[src/rtl/mk8_gpio_pkg.sv]
// Shared constants for the MK8 GPIO input path: default bus width, synchroniser
// depth and the 1 ms debounce window at 50 MHz.
package mk8_gpio_pkg;

    localparam int MK8_GPIO_WIDTH   = 8;
    localparam int MK8_DEBOUNCE_1MS = 50000;
    localparam int MK8_SYNC_STAGES  = 2;

    // Counter width able to hold 0..cycles, so the terminal value never wraps.
    function automatic int mk8_cnt_width(input int cycles);
        return $clog2(cycles + 1);
    endfunction

endpackage

[src/rtl/mk8_debounce_bit.sv]
// One debounced input bit: synchroniser chain, consecutive-mismatch counter,
// stable output bit and one-cycle rise/fall pulse flops.
module mk8_debounce_bit
    import mk8_gpio_pkg::*;
#(
    parameter int SYNC_STAGES     = MK8_SYNC_STAGES,
    parameter int DEBOUNCE_CYCLES = MK8_DEBOUNCE_1MS
) (
    input  logic clk,
    input  logic reset,
    input  logic en,
    input  logic i_pin,
    output logic o_stable,
    output logic o_rise,
    output logic o_fall
);

    localparam int CNT_W = mk8_cnt_width(DEBOUNCE_CYCLES);
    localparam logic [CNT_W-1:0] CNT_MAX = CNT_W'(DEBOUNCE_CYCLES - 1);

    logic [SYNC_STAGES-1:0] r_sync;
    logic [CNT_W-1:0]       r_cnt;
    logic                   r_stable;
    logic                   r_rise;
    logic                   r_fall;
    logic                   w_syn;

    assign w_syn = r_sync[SYNC_STAGES-1];

    // The synchroniser always shifts; en only gates the counter and the accepted state.
    // Pulses default low every edge so they last exactly one cycle, and stay low while frozen.
    always_ff @(posedge clk or posedge reset) begin
        if (reset) begin
            r_sync   <= '0;
            r_cnt    <= '0;
            r_stable <= 1'b0;
            r_rise   <= 1'b0;
            r_fall   <= 1'b0;
        end else begin
            r_sync <= {r_sync[SYNC_STAGES-2:0], i_pin};
            r_rise <= 1'b0;
            r_fall <= 1'b0;
            if (en) begin
                if (w_syn == r_stable) begin
                    r_cnt <= '0;
                end else if (r_cnt == CNT_MAX) begin
                    r_stable <= w_syn;
                    r_cnt    <= '0;
                    r_rise   <= w_syn;
                    r_fall   <= ~w_syn;
                end else begin
                    r_cnt <= r_cnt + 1'b1;
                end
            end
        end
    end

    assign o_stable = r_stable;
    assign o_rise   = r_rise;
    assign o_fall   = r_fall;

endmodule

[src/rtl/mk8_gpio_input_debouncer.sv]
// Debounced input conditioner feeding the LED/GPIO PIO in_port: WIDTH independent
// debounce bits plus a combined change flag for interrupt logic.
module mk8_gpio_input_debouncer
    import mk8_gpio_pkg::*;
#(
    parameter int WIDTH           = MK8_GPIO_WIDTH,
    parameter int SYNC_STAGES     = MK8_SYNC_STAGES,
    parameter int DEBOUNCE_CYCLES = MK8_DEBOUNCE_1MS
) (
    input  logic             clk,
    input  logic             reset,
    input  logic             en,
    input  logic [WIDTH-1:0] pin_in,
    output logic [WIDTH-1:0] in_port,
    output logic [WIDTH-1:0] rise_pulse,
    output logic [WIDTH-1:0] fall_pulse,
    output logic             changed
);

    genvar gi;
    generate
        for (gi = 0; gi < WIDTH; gi++) begin : g_bit
            mk8_debounce_bit #(
                .SYNC_STAGES    (SYNC_STAGES),
                .DEBOUNCE_CYCLES(DEBOUNCE_CYCLES)
            ) u_bit (
                .clk     (clk),
                .reset   (reset),
                .en      (en),
                .i_pin   (pin_in[gi]),
                .o_stable(in_port[gi]),
                .o_rise  (rise_pulse[gi]),
                .o_fall  (fall_pulse[gi])
            );
        end
    endgenerate

    // Built only from registered pulses, so pin_in never reaches an output combinationally.
    assign changed = |(rise_pulse | fall_pulse);

endmodule

[config.mk]
export PLATFORM = asap7
export DESIGN_NAME = mk8_gpio_input_debouncer
export DESIGN_NICKNAME = d
export VERILOG_FILES = /design/src/rtl/mk8_gpio_pkg.sv /design/src/rtl/mk8_debounce_bit.sv /design/src/rtl/mk8_gpio_input_debouncer.sv
export SDC_FILE = /design/constraint.sdc
export NUM_CORES = 1
export LEC_CHECK = 0
export ABC_CLOCK_PERIOD_IN_PS = 705
export BUFFER_PORTS_ARGS = -buffer_cell BUFx2_ASAP7_75t_R
export CAP_MARGIN = 15
export CORE_ASPECT_RATIO = 1.25
export CORE_MARGIN = 2
export CORE_UTILIZATION = 28
export CORNER = BC
export CTS_BUF_LIST = BUFx4_ASAP7_75t_R
export DETAILED_ROUTE_END_ITERATION = 8
export PLACE_DENSITY_LB_ADDON = 0.15
export SKIP_CTS_REPAIR_TIMING = 1
export SLEW_MARGIN = 20
export SYNTH_ARGS = -nofsm -noshare
export SYNTH_HDL_FRONTEND = slang
export SYNTH_SLANG_ARGS = --single-unit
[constraint.sdc]
# times in ps, capacitances in fF
create_clock -name clk -period 705 [get_ports clk]
set_clock_uncertainty 10 [all_clocks]
set_input_delay 35.25 -clock clk [delete_from_list [all_inputs] [get_ports clk]]
set_output_delay 35.25 -clock clk [all_outputs]
set_load 5 [all_outputs]
==> results of run 1 <==
## cell type report
cell class              instances  area share, %
well taps                     170           3.59
repair buffers                 70           3.74
clock buffers                  20           1.48
inverters                      82           2.65
clock inverters                10          0.517
multi-input cells             489           36.7
flip-flops and latches        168           46.1
tie cells                     168           5.31
## registers in the layout, summed over array words and instances, names as in the netlist
register / flops
g_bit.u_bit.o_fall: 8
g_bit.u_bit.o_rise: 8
g_bit.u_bit.r_sync: 16
g_bit.u_bit.o_stable: 8
g_bit.u_bit.r_cnt: 128
## synth_stat cells (10+ instances only)
library cell	instances
AND4x1	19
INVx1	81
OR3x1	44
NAND2x1	63
OR2x2	28
AND2x2	44
OA21x2	10
OAI21x1	39
XNOR2x2	29
OR4x1	37
DFFASRHQNx1	168
BUFx2	39
AND3x1	96
OR5x1	21
XOR2x2	28
## per-stage QoR
step	worst slack [ps]	instance area, sq um	std cells
6_report	435	138	1177
5_1_grt	433	138	1177
4_1_cts	441	136	1143
3_5_place_dp	381	133	1113
3_3_place_gp	382	133	1113
2_1_floorplan	344	129	952
## layer usage
metal  vias to the layer above  track usage (%)
M5                           0             1.29
M4                          30             1.46
M2                        4412             9.72
M3                         161             8.56
M1                        2892                -
M6                           0                0
M7                           -                0
## critical path, cell delays in order
cell and delay, ps:
BUFx2 50, INVx4 46, OR5x1 58, OR5x1 48, XOR2x2 29, AND2x2 14
## cells by family after synthesis
| kind of cell | after synthesis |
|---|---|
| simple gates | 372 |
| flops | 168 |
| buf+inv | 127 |
| compound gates | 60 |
| xor+xnor | 57 |
| other cells | 1 |
## worst min path at each step
stage | from | end | slack [ps] | cells past startpoint
finish | reset | g_bit[3].u_bit.r_cnt[9] | 8 | 4
global placement | g_bit[6].u_bit.r_sync[0] | g_bit[6].u_bit.r_sync[1] | 21 | 1
detailed placement | g_bit[0].u_bit.r_sync[0] | g_bit[0].u_bit.r_sync[1] | 21 | 1
global route | pin_in[0] | g_bit[0].u_bit.r_sync[0] | 6 | 5
CTS | pin_in[0] | g_bit[0].u_bit.r_sync[0] | -41 | 1
floorplan | pin_in[0] | g_bit[0].u_bit.r_sync[0] | 15 | 0
## power breakdown
| group | switching, mW | leakage (nW) | internal (mW) |
|---|---|---|---|
| Combinational | 0.0437 | 41.8 | 0.0400 |
| Clock | 0.126 | 2.00 | 0.0737 |
| Sequential | 0.0249 | 17.4 | 0.245 |
==> reports/metrics.csv, run 1 <==
metric,value,unit
worstPathMaxFanout,35,
insertion_delay,58,ps
root_buffer,BUFx4,
dieArea,617,sq um
hp-class,in2async,
finalCoreUtilization,32.4,%
synth.distinct_cells,30,
drv_cap,0,
finalSetupViolCount,0,
synthAdderAreaFrac,0,%
m4_length,96,microns
path_clk_slew,20,ps
drt.antenna.violating_nets,0,
outcome,finished clean,
finalPower,0.553,mW
routed_wl,2140,microns
first_pass_iters,2,
wl_m3,1060,microns
place_congestion,0.531,
synth.yosys.seq_area_share,52.4,%
syn_avg_cell_area,0.155,sq um
syn_area,121,sq um
grt_pass1_vias,6834,
yosysWarnings,1,
fin_hold_ws,7.74,ps
timing.final.crit_share,38.3,%
end_kind,register,
ys_seq_elements,168,
ys_top_cells_by_area,"DFFASRHQNx1 (52%), AND3x1 (6.9%), NAND2x1 (4.5%), XNOR2x2 (3.8%), OAI21x1 (3.7%)",
final_nets,1007,
rows,85,
drt-wirelength-per-cell,1.82,microns
chipHeight,27.3,microns
vias_per_cell,6.37,
yosys.area_share.simple,28.6,%
grt_pass1_wl,3450,microns
cts_inserted_buffers,17,
drive_gt1_share,25.2,%
synth_top_cell_area_share,52.4,%
startpoint_type,input port,
cts.sinks,168,
wl_m2,941,microns
hold_violations,0,
via_count,7495,
reg2regPathDepth,5,
rsz0062_at_grt,false,
slew_violations,0,
drcViolationCount,0,
initial_core_util,28.5,%
synth_flop_cell,DFFASRHQNx1,
top_level_ports,36,
yosys.area.top_type,DFFASRHQNx1,
r2r-start,g_bit[0].u_bit.r_cnt[5],
core-area,426,sq um
grt-ovfl-total,0,
grtUsageTotal,4.31,%
maxSlewHeadroom,27.7,%
vdd_drop_max,1.24,mV
portBuffers,35,
syn_inst,785,
crit_required,737,ps
r2r-end,g_bit[0].u_bit.r_cnt[15],
path_class,in2reg,
final_cell_mix,"DFFASRHQNx1 (168), TIEHIx1 (168), AND3x1 (96), INVx1 (80), BUFx2 (69)",
p_per_area,4000,nW/um^2
rrSetupSlack,452,ps
num_antenna_cells,0,
leakagePower,61.2,nW
grt_max_degree,105,
regArea,63.7,sq um
tns,0,ps
endpoint,g_bit[1].u_bit.r_cnt[13],
dp_hpwl,1470,microns
min_period,270,ps
drtIter0Drc,146,
startpoint,en,
die_x,22.6,microns
synth-async-reset-ratio,100,%
synth-xor-area-share,7.53,%
arrival,302,ps
worst_pin_slew,231,ps
cts_max_path_buffers,2,
fmax,3700,MHz
cts_tree,built,
top_layer_used,M5,
cts_max_level,4,
multi_input_area,50.7,sq um
fill_cells,2070,
synth_comb_area_leader,simple AND/OR/NAND/NOR gates,
area_growth_syn_to_layout,13.8,%
synth-compound-area-share,5.62,%
No activity file was read; power rests on OpenSTA's default activity.
==> run 2, diff against run 1 <==
ABC_AREA = 1   (was not set)
ABC_CLOCK_PERIOD_IN_PS = 250   (was 705)
clock period = 250 ps   (was 705 ps; I/O delays follow)
==> run 2 against run 1 <==
Global-route usage grew 0.72 points. Cell count grew 35%. Highest routed layer unchanged. Critical path type is now reg2out. Synthesized cell count grew 45%. Combinational power grew to 3.2 times the previous value.
==> reports/metrics.csv, run 2 <==
metric,value,unit,change
path_clk_slew,21,ps,was 20 ps
fmax,4410,MHz,
cts_tree,built,,unchanged
cp_slowest_cell,DFFASRHQNx1,,was OR5x1
final_nets,1401,,was 1007
rsz0062_at_grt,false,,unchanged
cts_inserted_buffers,17,,unchanged
place_congestion,0.544,,was 0.531
yosys.area.top_type,DFFASRHQNx1,,unchanged
grt_pass1_vias,8946,,was 6834
r2r-start,g_bit[1].u_bit.r_cnt[0],,was g_bit[0].u_bit.r_cnt[5]
p_per_area,9330,nW/um^2,was 4000 nW/um^2
drv_cap,0,,unchanged
startpoint_type,register,,was input port
max_flop_register,g_bit.u_bit.r_cnt,,unchanged
chipHeight,30.1,microns,was 27.3 microns
slew_violations,0,,unchanged
fin_hold_ws,8.74,ps,was 7.74 ps
regArea,63.7,sq um,unchanged
first_pass_iters,3,,was 2
drcViolationCount,0,,unchanged
fill_cells,2646,,was 2070
dieArea,748,sq um,was 617 sq um
insertion_delay,62,ps,was 58 ps
pwr-share-comb,16.8,%,was 15.1%
outcome,finished clean,,unchanged
syn_avg_cell_area,0.134,sq um,was 0.155 sq um
drt-wirelength-per-cell,1.92,microns,was 1.82 microns
min_period,227,ps,
worstPathMaxFanout,2,,was 35
tns,0,ps,unchanged
dp_hpwl,2210,microns,was 1470 microns
syn_area,152,sq um,was 121 sq um
cts.sinks,168,,unchanged
critPathMostFrequentCell,OR4x1,,was OR5x1
yosysWarnings,1,,unchanged
r2r-end,g_bit[1].u_bit.r_cnt[9],,was g_bit[0].u_bit.r_cnt[15]
final_common_cell,NOR2x1,,
finalPower,1.61,mW,was 0.553 mW
dp_worst_setup_slack,36.7,ps,was 381 ps
initial_core_util,28.3,%,was 28.5%
synth.distinct_cells,34,,was 30
switching_share,38.2,%,was 35.1%
design_area,173,sq um,was 138 sq um
path_class,reg2out,,was in2reg
switchingPower,0.615,mW,was 0.194 mW
core-area,539,sq um,was 426 sq um
hold-path-cell-count,7,,
drive_gt1_share,17.4,%,was 25.2%
arrival,204,ps,was 302 ps
p_int,0.994,mW,was 0.359 mW
vdd_drop_max,2.93,mV,was 1.24 mV
cts_max_level,4,,unchanged
die_x,24.9,microns,was 22.6 microns
synth_most_common_cell,NOR2x1,,was DFFASRHQNx1
rrSetupSlack,32,ps,was 452 ps
area_growth_syn_to_layout,13.2,%,was 13.8%
drtIter0Drc,132,,was 146
top_level_ports,36,,unchanged
p_clk_share,36.7,%,was 36.0%
rows,96,,was 85
min_to,g_bit[4].u_bit.r_sync[0],,
hp-class,in2reg,,was in2async
worst_pin_slew,160,ps,was 231 ps
reg2regPathDepth,6,,was 5
path_cells,"INVx1, OR4x1, OR4x1, BUFx2",,"was BUFx2, INVx4, OR5x1, OR5x1, XOR2x2, AND2x2"
synth.yosys.seq_area_share,41.8,%,was 52.4%
grt-ovfl-total,0,,unchanged
grtUsageTotal,5.03,%,was 4.31%
reg_top3,"g_bit.u_bit.r_cnt (128), g_bit.u_bit.r_sync (16)",,unchanged
vias_per_cell,6.09,,was 6.37
largest_reg_flops,128,,unchanged
cts_max_path_buffers,2,,unchanged
multi_input_area,77.4,sq um,was 50.7 sq um
maxSlewHeadroom,50.1,%,was 27.7%
via_count,9702,,was 7495
routed_wl,3060,microns,was 2140 microns
hold_start,pin_in[4],,
final_cell_mix,"NOR2x1 (208), DFFASRHQNx1 (168), TIEHIx1 (168), INVx1 (166), NAND2x1 (145)",,"was DFFASRHQNx1 (168), TIEHIx1 (168), AND3x1 (96), INVx1 (80), BUFx2 (69)"
cpPeakStageDelay,47,ps,was 58 ps
syn_inst,1140,,was 785
synth_flop_cell,DFFASRHQNx1,,unchanged
portBuffers,35,,unchanged
place_area,165,sq um,was 133 sq um
finalSetupViolCount,0,,unchanged
power_frac_seq,46.5,%,was 48.8%
ys_seq_elements,168,,unchanged
synth-async-reset-ratio,100,%,unchanged
grt_pass1_wl,4730,microns,was 3450 microns
root_buffer,BUFx4,,unchanged
critical_path.top_delay_family,simple AND/OR/NAND/NOR gates,,unchanged
num_antenna_cells,0,,unchanged
end_kind,output port,,was register
timing.final.crit_share,90.7,%,
ys_top_cells_by_area,"DFFASRHQNx1 (42%), NOR2x1 (12%), NAND2x1 (8.3%), AND3x1 (5.0%), INVx1 (4.8%)",,"was DFFASRHQNx1 (52%), AND3x1 (6.9%), NAND2x1 (4.5%), XNOR2x2 (3.8%), OAI21x1 (3.7%)"
grt_max_degree,52,,was 105
synth_top_cell_area_share,41.8,%,was 52.4%
drt.antenna.violating_nets,0,,unchanged
critical_path_buf_inv_count,2,,unchanged
hold_violations,0,,unchanged
leakagePower,78.3,nW,was 61.2 nW
synth_commonest_cells,"NOR2x1 (208), DFFASRHQNx1 (168), INVx1 (167)",,"was DFFASRHQNx1 (168), AND3x1 (96), INVx1 (81)"
crit_required,228,ps,was 737 ps
fin_ws,23.1,ps,was 435 ps
-- run 2: how the worst max path moves through the flow --
stage,start,to,slack [ps],cells past startpoint
after floorplan,g_bit[5].u_bit.r_cnt[0],g_bit[5].u_bit.r_cnt[14],51,7
after global placement,g_bit[1].u_bit.r_cnt[0],g_bit[1].u_bit.r_cnt[15],39,6
after detailed placement,g_bit[5].u_bit.r_cnt[0],g_bit[5].u_bit.r_cnt[14],37,7
after CTS,g_bit[4].u_bit.o_fall,changed,11,4
after global routing,g_bit[4].u_bit.o_fall,changed,8,4
final,g_bit[4].u_bit.o_fall,changed,23,4
-- run 2: per-stage QoR --
step	util (%)	cells
2_1_floorplan	-	1307
3_3_place_gp	30.7	1503
3_5_place_dp	30.7	1503
4_1_cts	31.2	1534
5_1_grt	32.0	1594
6_report	32.0	1594
-- run 2: routing by layer --
| layer | global-route usage (%) | wire length (microns) | up-vias |
|---|---|---|---|
| M1 | - | - | 3903 |
| M2 | 10.6 | 1230 | 5579 |
| M3 | 10.6 | 1620 | 181 |
| M4 | 2.01 | 148 | 39 |
| M5 | 1.27 | 58 | 0 |
| M6 | 0 | 0 | 0 |
| M7 | 0 | 0 | - |
-- run 2: worst reg2reg max path, stage by stage (launching register included) --
cell and delay, ps:
DFFASRHQNx1 57, NOR2x1 19, NAND2x1 18, NOR2x1 27, INVx2 26, OAI21x1 29
AOI21x1 19
-- run 2: cell type report --
type | count | share of cell area [%]
Timing Repair Buffer | 104 | 4.57
Clock inverter | 13 | 0.600
Tap cell | 192 | 3.25
Sequential cell | 168 | 36.9
Multi-Input combinational cell | 759 | 44.9
Clock buffer | 18 | 1.06
Inverter | 172 | 4.48
Tie cell | 168 | 4.26
-- run 2: logic make-up (layout without fill, tap and decap cells) --
kind of cell	after synthesis	after routing	share of synthesized area [%]
AOI/OAI and AO/OA	135	135	9.87
xor gates and xnor gates	33	33	3.47
buffers and inverters	212	307	7.43
DFF	168	168	41.8
other	1	168	0.0287
and+or+nand+nor	591	591	37.4
-- run 2: power groups by stage --
stage                     combinational, mW  sequential, mW  clock (mW)
final                                 0.271           0.749       0.590
after floorplan                       0.229           0.764           0
after global routing                  0.287           0.753       0.647
after CTS                             0.252           0.749       0.618
after detailed placement              0.251           0.769           0
after global placement                0.251           0.769           0
==> run 3, diff against run 2 <==
BUFFER_PORTS_ARGS = -buffer_cell BUFx4_ASAP7_75t_R   (was -buffer_cell BUFx2_ASAP7_75t_R)
CORE_ASPECT_RATIO = not set   (was 1.25)
CTS_CLUSTER_SIZE = 8   (was not set)
==> run 3 against run 2 <==
Routed wire length decreased by 5.4%. Clock power increased by 4.1%. Register-to-register slack hardly changed. First-iteration DRC count is 9.8% higher. Maximum frequency is 0.57% lower.
==> reports/metrics.csv, run 3 (synthesized netlist as in run 2, its figures left out) <==
metric,value,unit,change
outcome,finished clean,,unchanged
root_buffer,BUFx4,,unchanged
slew_violations,0,,unchanged
first_pass_iters,4,,was 3
startpoint_type,register,,unchanged
vias_per_cell,6.15,,was 6.09
routed_wl,2890,microns,was 3060 microns
grt_pass1_wl,4540,microns,was 4730 microns
dieArea,747,sq um,was 748 sq um
num_antenna_cells,0,,unchanged
drv_cap,0,,unchanged
hp-class,in2reg,,unchanged
portBuffers,35,,unchanged
cts.sinks,168,,unchanged
worst_pin_slew,167,ps,was 160 ps
min_period,228,ps,was 227 ps
r2r-end,g_bit[1].u_bit.r_cnt[15],,was g_bit[1].u_bit.r_cnt[9]
vdd_drop_max,3.59,mV,was 2.93 mV
leakagePower,80.1,nW,was 78.3 nW
core-area,534,sq um,was 539 sq um
finalPower,1.64,mW,was 1.61 mW
grtUsageTotal,4.83,%,was 5.03%
timing.final.crit_share,91.3,%,was 90.7%
drcViolationCount,0,,unchanged
cts_tree,built,,unchanged
worstPathMaxFanout,2,,unchanged
min_to,g_bit[7].u_bit.r_sync[0],,was g_bit[4].u_bit.r_sync[0]
reg_top3,"g_bit.u_bit.r_cnt (128), g_bit.u_bit.r_sync (16)",,unchanged
path_class,reg2out,,unchanged
final_common_cell,NOR2x1,,unchanged
final_nets,1399,,was 1401
die_x,27.3,microns,was 24.9 microns
reg2regPathDepth,6,,unchanged
max_flop_register,g_bit.u_bit.r_cnt,,unchanged
grt_max_degree,47,,was 52
p_per_area,9430,nW/um^2,was 9330 nW/um^2
drtIter0Drc,145,,was 132
hold_violations,0,,unchanged
rsz0062_at_grt,false,,unchanged
top_level_ports,36,,unchanged
chipHeight,27.3,microns,was 30.1 microns
cts_max_level,4,,unchanged
initial_core_util,28.5,%,was 28.3%
startpoint,g_bit[6].u_bit.o_fall,,was g_bit[4].u_bit.o_fall
grt_pass1_vias,8867,,was 8946
end_kind,output port,,unchanged
grt-ovfl-total,0,,unchanged
crit_required,228,ps,about the same
drt.antenna.violating_nets,0,,unchanged
final_cell_mix,"NOR2x1 (208), DFFASRHQNx1 (168), TIEHIx1 (168), INVx1 (166), NAND2x1 (145)",,unchanged
maxSlewHeadroom,47.9,%,was 50.1%
finalSetupViolCount,0,,unchanged
dp_hpwl,2120,microns,was 2210 microns
tns,0,ps,unchanged
drive_gt1_share,17.3,%,was 17.4%
largest_reg_flops,128,,unchanged
rows,85,,was 96
insertion_delay,63,ps,was 62 ps
hold_start,pin_in[7],,was pin_in[4]
cts_max_path_buffers,2,,unchanged
rrSetupSlack,30,ps,was 32 ps
path_clk_slew,22,ps,was 21 ps
drt-wirelength-per-cell,1.84,microns,was 1.92 microns
via_count,9659,,was 9702
fmax,4380,MHz,was 4410 MHz
fill_cells,2585,,was 2646
area_growth_syn_to_layout,13.8,%,was 13.2%
r2r-start,g_bit[1].u_bit.r_cnt[0],,unchanged
arrival,206,ps,was 204 ps
cts_inserted_buffers,17,,unchanged
hold-path-cell-count,7,,unchanged
place_congestion,0.525,,was 0.544
==> run 3: cell types whose count changed in the layout (fill, tap and decap cells not counted) <==
cell          previous run  this run
BUFx2                   95        57
INVx4                    4         6
BUFx6f                   3         4
INVx2                    9         7
CKINVDCx5p33             0         1
CKINVDCx6p67             0         1
INVx3                    1         0
BUFx4                   18        54
INVx5                    4         3
==> run 3: through the flow <==
stage | hold WS, ps | util [%] | instance area, sq um | std cells | worst slack [ps]
floorplan | -7.47 | - | 160 | 1307 | 51.3
global placement | 8.84 | 31.0 | 166 | 1482 | 38.8
global route | 5.13 | 32.5 | 173 | 1571 | 10.1
CTS | -66.2 | 31.7 | 169 | 1514 | 16.5
detailed placement | 8.83 | 31.0 | 166 | 1482 | 35.9
finish | 12.7 | 32.5 | 173 | 1571 | 21.8
==> run 3: layout make-up <==
cell class	count	area (sq um)	area share (%)
repair buffers	102	8.84	5.09
multi-input cells	759	77.4	44.6
inverters	172	7.73	4.45
clock inverters	13	1.59	0.916
well taps	170	4.96	2.86
clock buffers	19	1.94	1.12
tie cells	168	7.35	4.24
flip-flops and latches	168	63.7	36.7
==> run 3: per-layer routing <==
layer	GRT usage [%]	share of wire (%)	wire [microns]
M4	1.63	4.3	124
M6	0	0.069	2
M5	1.58	2.3	66
M2	11.1	45	1290
M7	0	0	0
M3	9.29	49	1410
==> run 3: worst max path at each step <==
stage                                           to  slack, ps  depth (start not counted)
after floorplan           g_bit[5].u_bit.r_cnt[14]         51                          7
after CTS                                  changed         16                          4
after detailed placement  g_bit[1].u_bit.r_cnt[15]         36                          6
final                                      changed         22                          4
after global placement    g_bit[1].u_bit.r_cnt[15]         39                          6
after global routing                       changed         10                          4
==> run 3: power by group <==
part           total [mW]  internal [mW]  switching, mW
logic               0.273          0.115          0.157
registers           0.749          0.682         0.0671
clock network       0.614          0.215          0.399
total                1.64           1.01          0.623
==> run 3: critical path: stages (launching register included) <==
cell         delay [ps]
DFFASRHQNx1          42
INVx1                 9
OR4x1                36
OR4x1                30
BUFx4                23
